File: config.mk
export PLATFORM = ihp-sg13g2
export DESIGN_NAME = spike_tx_layer
export DESIGN_NICKNAME = d
export VERILOG_FILES = /design/src/rtl/spike_tx_layer.sv
export SDC_FILE = /design/constraint.sdc
export NUM_CORES = 1
export LEC_CHECK = 0
export ABC_AREA = 1
export BUFFER_PORTS_ARGS = -buffer_cell sg13g2_buf_2
export CELL_PAD_IN_SITES_DETAIL_PLACEMENT = 0
export CELL_PAD_IN_SITES_GLOBAL_PLACEMENT = 2
export CORE_UTILIZATION = 34
export CTS_BUF_LIST = sg13g2_buf_4
export DETAILED_ROUTE_END_ITERATION = 8
export PLACE_DENSITY_LB_ADDON = 0.1
export SETUP_SLACK_MARGIN = 0.1
export SLEW_MARGIN = 20
export SYNTH_ARGS = -nofsm -noshare
export SYNTH_HDL_FRONTEND = slang
export SYNTH_SLANG_ARGS = --single-unit
File: constraint.sdc
create_clock -name clk -period 0.9 [get_ports clk]
set_input_delay 0.09 -clock clk [delete_from_list [all_inputs] [get_ports clk]]
set_output_delay 0.09 -clock clk [all_outputs]
set_load 0.02 [all_outputs]
File: src/rtl/spike_tx_layer.sv
// Eight independent four-phase spike senders, each with a saturating pending-spike
// counter and a sticky overflow flag.
module spike_tx_layer #(
  parameter int unsigned CNT_BITS = 3
) (
  input  logic       clk,
  input  logic       resetn,
  input  logic [7:0] fire_in,
  input  logic       en,
  input  logic [7:0] acks_in,
  input  logic       clr_ovf,
  output logic [7:0] spikes_out,
  output logic [7:0] ovf_out,
  output logic       busy
);

  localparam int unsigned NumCh = 8;
  localparam logic [CNT_BITS-1:0] PendMax = '1;
  localparam logic [CNT_BITS-1:0] PendOne = CNT_BITS'(1);

  // Bit 0 of the encoding is the request line, so spikes_out comes straight off a flop.
  typedef enum logic [1:0] {
    StIdle = 2'b00,
    StReq  = 2'b01,
    StRel  = 2'b10
  } state_e;

  state_e              state_q [NumCh];
  state_e              state_d [NumCh];
  logic [CNT_BITS-1:0] pend_q  [NumCh];
  logic [CNT_BITS-1:0] pend_d  [NumCh];
  logic [7:0]          ovf_q;
  logic [7:0]          ovf_d;
  logic [7:0]          launch;
  logic [7:0]          ovf_set;

  // State register.
  always_ff @(posedge clk or negedge resetn) begin
    if (!resetn) begin
      for (int i = 0; i < NumCh; i++) begin
        state_q[i] <= StIdle;
        pend_q[i]  <= '0;
      end
      ovf_q <= '0;
    end else begin
      for (int i = 0; i < NumCh; i++) begin
        state_q[i] <= state_d[i];
        pend_q[i]  <= pend_d[i];
      end
      ovf_q <= ovf_d;
    end
  end

  // Next-state logic: handshake sequencing and pending-count bookkeeping.
  always_comb begin
    launch  = '0;
    ovf_set = '0;
    for (int i = 0; i < NumCh; i++) begin
      state_d[i] = state_q[i];
      pend_d[i]  = pend_q[i];
      launch[i]  = (state_q[i] == StIdle) && (pend_q[i] != '0) && en;

      unique case (state_q[i])
        StIdle: if (launch[i]) state_d[i] = StReq;
        StReq:  if (acks_in[i]) state_d[i] = StRel;
        StRel:  if (!acks_in[i]) state_d[i] = StIdle;
        default: state_d[i] = StIdle;
      endcase

      // A fire coinciding with a launch leaves the count unchanged.
      if (fire_in[i] && !launch[i]) begin
        if (pend_q[i] == PendMax) begin
          ovf_set[i] = 1'b1;
        end else begin
          pend_d[i] = pend_q[i] + PendOne;
        end
      end else if (!fire_in[i] && launch[i]) begin
        pend_d[i] = pend_q[i] - PendOne;
      end
    end
    // Set beats clear when both land on the same edge.
    ovf_d = (ovf_q & ~{8{clr_ovf}}) | ovf_set;
  end

  // Outputs decoded from registered state only.
  always_comb begin
    spikes_out = '0;
    busy       = 1'b0;
    for (int i = 0; i < NumCh; i++) begin
      spikes_out[i] = (state_q[i] == StReq);
      busy          = busy | (state_q[i] != StIdle) | (pend_q[i] != '0);
    end
    ovf_out = ovf_q;
  end

endmodule

==> qor.yml, run 1 <==
clock_tree:
  clkTransAtPathRegs_ps: 50
  worstSkewPairLatency_ps: 240
  clock_sinks: 48
  numCtsBuffers: 9
  cts_max_path_buffers: 2
  h-tree-depth: 3
  root_buffer: "buf_4"
  cts_tree: "built"
timing:
  max_slew_margin: 0.905
  maxSlewViolCount: 0
  fin_crit_sh: 1.33
  hold_violations: 0
  worst_pin_slew_ps: 239
  fin_skew_ps: 4.64
  whs_ps: 89.8
  drv_fanout: 0
  grt_setup_unrepaired: "true"
  setup_viol: 31
  fmax_mhz: 835
  timing.final.ws_setup_ps: -297
  layout_min_cycle_time_ps: 1200
worst_setup_path:
  required_ps: 810
  path_cells: "inv_4 > nand2b_1 > buf_1 > nor3_2 > nand3_1 > nor3_1 > nand3_1 > buf_2"
  crit_path_start_kind: "register"
  crit_type: "register to output port"
  crit_path_frequent_cell: "nand3_1"
  worstSetupEndpointType: "output port"
  critPathMaxStageDelay_ps: 190
  cpMaxStageDelayCell: "dfrbpq_2"
  crit_buf_inv: 3
  critPathMaxFanout: 2
  arrival_ps: 1110
  cpLargestDelayFamily: "simple AND/OR/NAND/NOR gates"
floorplan:
  die-area_sq_um: 24500
  die-height_um: 157
  taps: 0
  std_cell_rows: 31
  num_io_pins: 37
  die_w_um: 157
  start_util: 0.354
  core_sq_um: 14200
routing:
  via_per_inst: 4.72
  wl_um: 9910
  drt-pass1-iter-count: 4
  vias: 2712
  drt-initial-drc-count: 85
  post_drt_wl_per_cell_um: 17.2
  wl_metal3_um: 4010
  metal2_length_um: 5680
  remaining_drc_errors: 0
  route.metal4.wl_um: 215
  drtAntennaViolNets: 0
logic_synthesis:
  synth_cell_types: 26
  yosysMostFrequentCell: "nand2_1"
  synth_ff_type: "dfrbpq_1"
  ys.warnings.count: 1
  syn_inst: 348
  yosys.area.top_type: "dfrbpq_1"
  syn_area_sq_um: 5020
  synth_area_leaders: "dfrbpq_1, nand2_1, xnor2_1"
  synth_top_area_frac: 0.468
  synth_seq_cells: 48
  postSynthAreaPerCell_sq_um: 14.4
  yosysSeqAreaShare: 0.468
  synth_commonest_cells: "nand2_1, dfrbpq_1, inv_1"
  synth_nets: 368
power:
  powerDensity_nw_per_um2: 1500
  p_total_mw: 11.3
  peakVddDrop_mv: 17.8
  cellLeakagePower_nw: 458
run:
  maxCapViolCount: 0
finish:
  area_delta_synth_final_pct: 49.5
  drive_above_1_share: 0.381
  n_fill_cell: 872
  n_antenna_cell: 0
  nNetsFinal: 590
status:
  status: "finished with violations"
  violations: "setup timing"
grt:
  grt_pass1_vias: 2813
  track_usage: 0.0575
  metal4_usage: 0
  use_metal2: 0.152
  globalRouteOverflowTotal: 0
  grt_antenna_before_repair: 0
  grt_busiest_layer: "Metal2"
  grt_pass1_wl_um: 16000
  grt_max_degree: 9
  grt.metal3_usage: 0.0852
place:
  io_buffer_count: 36
  hpwl_um: 7070
  routabilityCongestion: 0.474
hold_path:
  hold_path_class: "input port to asynchronous set/reset pin"
per-stage QoR:
stage	std cells	utilization	instance area (sq um)	setup slack, ps	TNS (ps)
6_report	575	0.530	7510	-297	-2770
5_1_grt	575	0.530	7510	-368	-5450
4_1_cts	545	0.494	7000	-305	-1750
3_5_place_dp	491	0.439	6220	-137	-1400
3_3_place_gp	491	0.439	6220	-121	-1470
2_1_floorplan	348	-	5070	-15.5	-16.3
report_power, final:
part | internal (mW) | switching, mW
clock network | 0.392 | 0.493
logic | 2.98 | 2.71
registers | 4.36 | 0.344
total | 7.72 | 3.54
logic make-up (layout without fill, tap and decap cells):
kind of cell	Yosys count	after routing	synth area share
buf+inv	63	290	0.0769
simple gates	163	163	0.287
compound gates	47	47	0.0895
flops	48	48	0.468
xor+xnor	27	27	0.0780
state kept, by name, indices dropped and copies added (netlist names):
name and count:
pend_q 24, state_q 16, ovf_out 8
area by class of cell:
cell class              count  area, sq um  area share
inverters                  54          356      0.0473
clock inverters             7         38.1     0.00507
multi-input cells         237         2460       0.327
clock buffers               9          131      0.0174
flip-flops and latches     48         2400       0.320
repair buffers            220         2130       0.284
cell usage in the layout, fill, tap and decap left out, types with 21 or more instances in the layout:
master and count:
buf_1 135, buf_2 53, buf_8 21, dfrbpq_1 21, dfrbpq_2 27, inv_1 41, nand2_1 39, nand2_2 30
nor2_2 33, o21ai_1 24
final timing paths:
kind	startpoint	to	slack, ps	cells past startpoint
worst max-delay path	state_q[4]	busy	-300	8
min in group clk	clr_ovf	ovf_out[7]	110	2
worst min register to register	ovf_out[7]	ovf_out[7]	290	2
worst min-delay path	resetn	ovf_out[2]	90	1
max in group asynchronous	resetn	pend_q[6]	500	2
worst max register to register	state_q[2]	pend_q[4]	-160	10
repair_timing:
action	CTS	global route
resized for setup	50	63
hold buffers	6	2
setup buffers	32	28
endpoints found under the setup margin	41	48
pin swaps	33	46
endpoints found under the hold margin	9	2
per-layer routing:
layer,share of wire,vias up
Metal5,0.00050,-
Metal4,0.022,2
Metal3,0.40,35
Metal2,0.57,1109
Metal1,-,1566
Power figures use the tool's default switching activity.
==> run 2: changes to the inputs <==
- ABC_AREA: 1 -> not set
- CORE_UTILIZATION: 34 -> 35
- SKIP_LAST_GASP: not set -> 1
==> run 2 against run 1 <==
Effect of this change:
- the run still ends with setup timing unresolved
- via count grew 9.0%
- power is 15% lower
- synthesized area up 5.7%
- hold slack worse by 11 ps
- global-route usage grew 0.46 points
- sequential power down 8.7%
- count of clock-buffer cells in the layout did not move
- first-iteration DRC count up 100%
- clock power increased by 0.6%
- register-to-register slack better by 80 ps
- combinational power decreased by 23%
==> qor.yml, run 2 <==
logic_synthesis:
  syn_inst: 366
  postSynthAreaPerCell_sq_um: 14.5
  syn_area_sq_um: 5310
  synth_ff_type: "dfrbpq_1"
  synth_top_area_frac: 0.443
  synth_commonest_cells: "o21ai_1, dfrbpq_1, inv_1"
  synth_nets: 386
  yosysMostFrequentCell: "o21ai_1"
  yosys.area.top_type: "dfrbpq_1"
  ys.warnings.count: 1
  synth_area_leaders: "dfrbpq_1, o21ai_1, a21oi_1"
  yosysSeqAreaShare: 0.443
  synth_seq_cells: 48
  synth_cell_types: 29
hold_path:
  hold_path_class: "input port to register"
routing:
  route.metal4.wl_um: 158
  drt-pass1-iter-count: 4
  drt-initial-drc-count: 174
  post_drt_wl_per_cell_um: 21.8
  wl_um: 11400
  metal2_length_um: 6270
  wl_metal3_um: 4940
  drtAntennaViolNets: 0
  via_per_inst: 5.67
  vias: 2956
  remaining_drc_errors: 0
timing:
  layout_min_cycle_time_ps: 1170
  hold_violations: 0
  whs_ps: 79.2
  grt_setup_unrepaired: "true"
  worst_pin_slew_ps: 246
  fin_skew_ps: 4.56
  max_slew_margin: 0.902
  fmax_mhz: 858
  setup_viol: 4
  fin_crit_sh: 1.29
  maxSlewViolCount: 0
  timing.final.ws_setup_ps: -265
  drv_fanout: 0
floorplan:
  core_sq_um: 14900
  taps: 0
  num_io_pins: 37
  start_util: 0.357
  std_cell_rows: 32
  die-area_sq_um: 25000
  die_w_um: 158
  die-height_um: 158
power:
  p_total_mw: 9.54
  powerDensity_nw_per_um2: 1350
  peakVddDrop_mv: 16.8
  cellLeakagePower_nw: 517
run:
  maxCapViolCount: 0
place:
  hpwl_um: 8380
  io_buffer_count: 36
  routabilityCongestion: 0.465
  dpl_cell_area_sq_um: 6180
  post-place-ws_ps: -74.6
clock_tree:
  root_buffer: "buf_4"
  cts_max_path_buffers: 2
  cts_tree: "built"
  clkTransAtPathRegs_ps: 50
  h-tree-depth: 3
  numCtsBuffers: 9
  worstSkewPairLatency_ps: 240
  clock_sinks: 48
grt:
  grt_pass1_vias: 3067
  grt_max_degree: 9
  grt_antenna_before_repair: 0
  track_usage: 0.0621
  globalRouteOverflowTotal: 0
  grt_pass1_wl_um: 18000
status:
  violations: "setup timing"
  status: "finished with violations"
finish:
  final_cell_mix: "buf_1, buf_2, o21ai_1"
  drive_above_1_share: 0.313
  area_delta_synth_final_pct: 33.4
  largest_register_ffs: 24
  nNetsFinal: 538
  regMostFlops: "pend_q"
  design_area_sq_um: 7090
  final_common_cell: "buf_1"
  n_antenna_cell: 0
worst_setup_path:
  required_ps: 810
  worstSetupEndpointType: "output port"
  cpMaxStageDelayCell: "dfrbpq_2"
  path_cells: "nor3_2 > nand4_1 > nor3_2 > nand4_1 > buf_2"
  crit_type: "register to output port"
  crit_path_start_kind: "register"
  critPathMaxFanout: 2
  cpLargestDelayFamily: "simple AND/OR/NAND/NOR gates"
  arrival_ps: 1080
  crit_buf_inv: 1
  critPathMaxStageDelay_ps: 200
-- run 2: area by class of cell --
type / instances / area (sq um)
flip-flops and latches: 48 / 2380
inverters: 46 / 261
repair buffers: 158 / 1570
clock inverters: 5 / 27.2
clock buffers: 9 / 131
fillers: 948 / 7770
multi-input cells: 255 / 2720
-- run 2: per-stage QoR --
stage | utilization | TNS (ps) | cells
floorplan | - | 0 | 366
global placement | 0.416 | -264 | 469
detailed placement | 0.416 | -628 | 469
CTS | 0.457 | -349 | 502
global route | 0.477 | -1390 | 521
finish | 0.477 | -438 | 521
-- run 2: power breakdown --
group	internal, mW	switching [mW]
Sequential	3.99	0.297
Combinational	2.15	2.21
Clock	0.386	0.504
-- run 2: worst paths after layout --
path / from / slack (ps) / cells after the start / endpoint
worst max-delay path: pend_q[7] / -270 / 5 / busy
worst min-delay path: fire_in[2] / 80 / 3 / pend_q[17]
worst max register to register: state_q[6] / -80 / 7 / pend_q[10]
worst min register to register: ovf_out[3] / 290 / 2 / ovf_out[3]
max in group asynchronous: resetn / 460 / 2 / state_q[7]
min in group asynchronous: resetn / 120 / 1 / state_q[13]
-- run 2: cell families (layout without fill, tap and decap cells) --
logic type | count (synthesis) | in the layout | synth area share
simple gates | 145 | 145 | 0.264
compound gates | 104 | 104 | 0.192
buf+inv | 63 | 218 | 0.0823
flops | 48 | 48 | 0.443
xor+xnor | 3 | 3 | 0.00820
mux | 3 | 3 | 0.0102
-- run 2: routing by layer --
metal,share of wire,track usage,vias to the layer above
Metal5,0,0,-
Metal4,0.014,0.000550,0
Metal3,0.43,0.101,40
Metal2,0.55,0.152,1320
Metal1,-,-,1596
-- run 2: timing repair --
action,CTS,global route
setup buffers,14,16
hold buffers,5,3
gates cloned,0,0
hold endpoints to repair,8,3
pin swaps,33,44
resized for setup,64,24
setup endpoints to repair,42,43
-- run 2: worst min-delay path, delay by kind of cell --
kind | cells | cell delay (ps)
AOI/OAI and AO/OA | 1 | 60
buffers and inverters | 1 | 100
and+or+nand+nor | 1 | 40
==> run 3: changes to the inputs <==
- SKIP_LAST_GASP: 1 -> not set
==> run 3 against run 2 <==
Effect of this change:
- the run still ends with setup timing unresolved
- hold slack got worse by 4.0 ps
- first-iteration DRC count is 3.4% higher
- via count about the same
- sequential share of layout area decreased by 0.13 points
- cell area up 0.46%
- critical endpoint unchanged
- largest power group unchanged
==> qor.yml, run 3 (same netlist as run 2, synthesis figures left out) <==
worst_setup_path:
  ff2ff_setup_slack_ps: -80
  worstSetupEndpointType: "output port"
  crit_type: "register to output port"
  required_ps: 810
  r2r_cells: 7
  r2r_end: "pend_q[10]"
  critPathMaxFanout: 2
  crit_path_start_kind: "register"
  r2r_start: "state_q[6]"
  arrival_ps: 1070
grt:
  track_usage: 0.0622
  grt_pass1_wl_um: 18000
  grt_antenna_before_repair: 0
  grt_max_degree: 9
  grt_pass1_vias: 3058
  globalRouteOverflowTotal: 0
power:
  powerDensity_nw_per_um2: 1350
  peakVddDrop_mv: 16.8
  cellLeakagePower_nw: 515
finish:
  regMostFlops: "pend_q"
  drive_above_1_share: 0.321
  n_antenna_cell: 0
  final_common_cell: "buf_1"
  nNetsFinal: 538
  utilization: 0.479
  n_fill_cell: 948
  fin_cells: 521
  area_delta_synth_final_pct: 34.1
  largest_register_ffs: 24
  final_cell_mix: "buf_1, buf_2, o21ai_1"
  design_area_sq_um: 7120
clock_tree:
  clock_sinks: 48
  root_buffer: "buf_4"
  worstSkewPairLatency_ps: 240
  cts_tree: "built"
  clkTransAtPathRegs_ps: 50
  numCtsBuffers: 9
  h-tree-depth: 3
  cts_max_path_buffers: 2
floorplan:
  start_util: 0.357
  die-height_um: 158
  core_sq_um: 14900
  num_io_pins: 37
  std_cell_rows: 32
  taps: 0
  die_w_um: 158
  die-area_sq_um: 25000
timing:
  worst_pin_slew_ps: 247
  hold_violations: 0
  grt_setup_unrepaired: "true"
  fin_crit_sh: 1.29
  fmax_mhz: 860
  maxSlewViolCount: 0
  timing.final.ws_setup_ps: -263
  layout_min_cycle_time_ps: 1160
  fin_skew_ps: 6.42
  drv_fanout: 0
  setup_viol: 6
  max_slew_margin: 0.901
hold_path:
  min_path_cells: 3
  hold_path_class: "input port to register"
  min_to: "pend_q[17]"
  hold_start: "fire_in[2]"
routing:
  drt-pass1-iter-count: 4
  vias: 2955
  via_per_inst: 5.67
  drtAntennaViolNets: 0
  remaining_drc_errors: 0
  drt-initial-drc-count: 180
  wl_um: 11400
  post_drt_wl_per_cell_um: 21.9
place:
  io_buffer_count: 36
  routabilityCongestion: 0.465
  dpl_cell_area_sq_um: 6180
  hpwl_um: 8380
  dp.cells: 469
status:
  status: "finished with violations"
  violations: "setup timing"
run:
  maxCapViolCount: 0
==> run 3: cell count changes in the layout (fill, tap and decap cells not counted) <==
| cell | previous run | this run |
|---|---|---|
| a21oi_1 | 22 | 20 |
| dfrbpq_1 | 31 | 30 |
| nor4_2 | 4 | 5 |
| buf_8 | 13 | 14 |
| nor4_1 | 1 | 0 |
| dfrbpq_2 | 17 | 18 |
| buf_4 | 13 | 12 |
| a21oi_2 | 11 | 13 |
==> run 3: metrics by stage <==
step,setup TNS [ps],setup slack [ps],hold WS (ps),power [mW]
floorplan,0,72.7,169,6.48
global placement,-264,-66.1,241,7.67
detailed placement,-628,-74.6,243,7.66
CTS,-349,-314,4.36,9.26
global route,-1440,-400,65.1,10.2
finish,-433,-263,75.3,9.60
==> run 3: cell type report <==
| class | count | area (sq um) | area share |
|---|---|---|---|
| Multi-Input combinational cell | 255 | 2740 | 0.385 |
| Sequential cell | 48 | 2380 | 0.335 |
| Timing Repair Buffer | 158 | 1570 | 0.221 |
| Inverter | 46 | 261 | 0.0367 |
| Clock buffer | 9 | 131 | 0.0183 |
| Clock inverter | 5 | 27.2 | 0.00382 |
==> run 3: worst max-delay path by stage <==
stage / start / endpoint / slack [ps] / cells past startpoint
after global routing: pend_q[7] / busy / -400 / 5
final: pend_q[7] / busy / -260 / 5
after floorplan: pend_q[7] / busy / 70 / 4
after global placement: pend_q[9] / busy / -70 / 5
after CTS: pend_q[9] / busy / -310 / 5
after detailed placement: en / pend_q[1] / -70 / 6
==> run 3: repair_timing <==
action                                  4_1_cts  5_1_grt
hold buffers                                  5        3
setup buffers                                14       16
pin swaps                                    35       47
resized for setup                            67       25
endpoints found under the hold margin         8        3
endpoints found under the setup margin       42       43
==> run 3: layer usage <==
layer	vias up	routed length, um	part of all wire	global-route usage
Metal1	1597	-	-	-
Metal3	35	4930	0.43	0.101
Metal2	1323	6350	0.56	0.153
Metal5	-	0	0	0
Metal4	0	116	0.010	0
==> run 3: power breakdown <==
part           total, mW  internal (mW)  switching (mW)
clock network      0.896          0.386           0.510
logic               4.41           2.17            2.23
registers           4.30           4.00           0.301
==> run 3: critical path: stages, from the launching register on <==
cell and delay, ps:
dfrbpq_2 200, nor3_2 130, nand4_1 160, nor3_2 100
nand4_1 120, buf_2 130
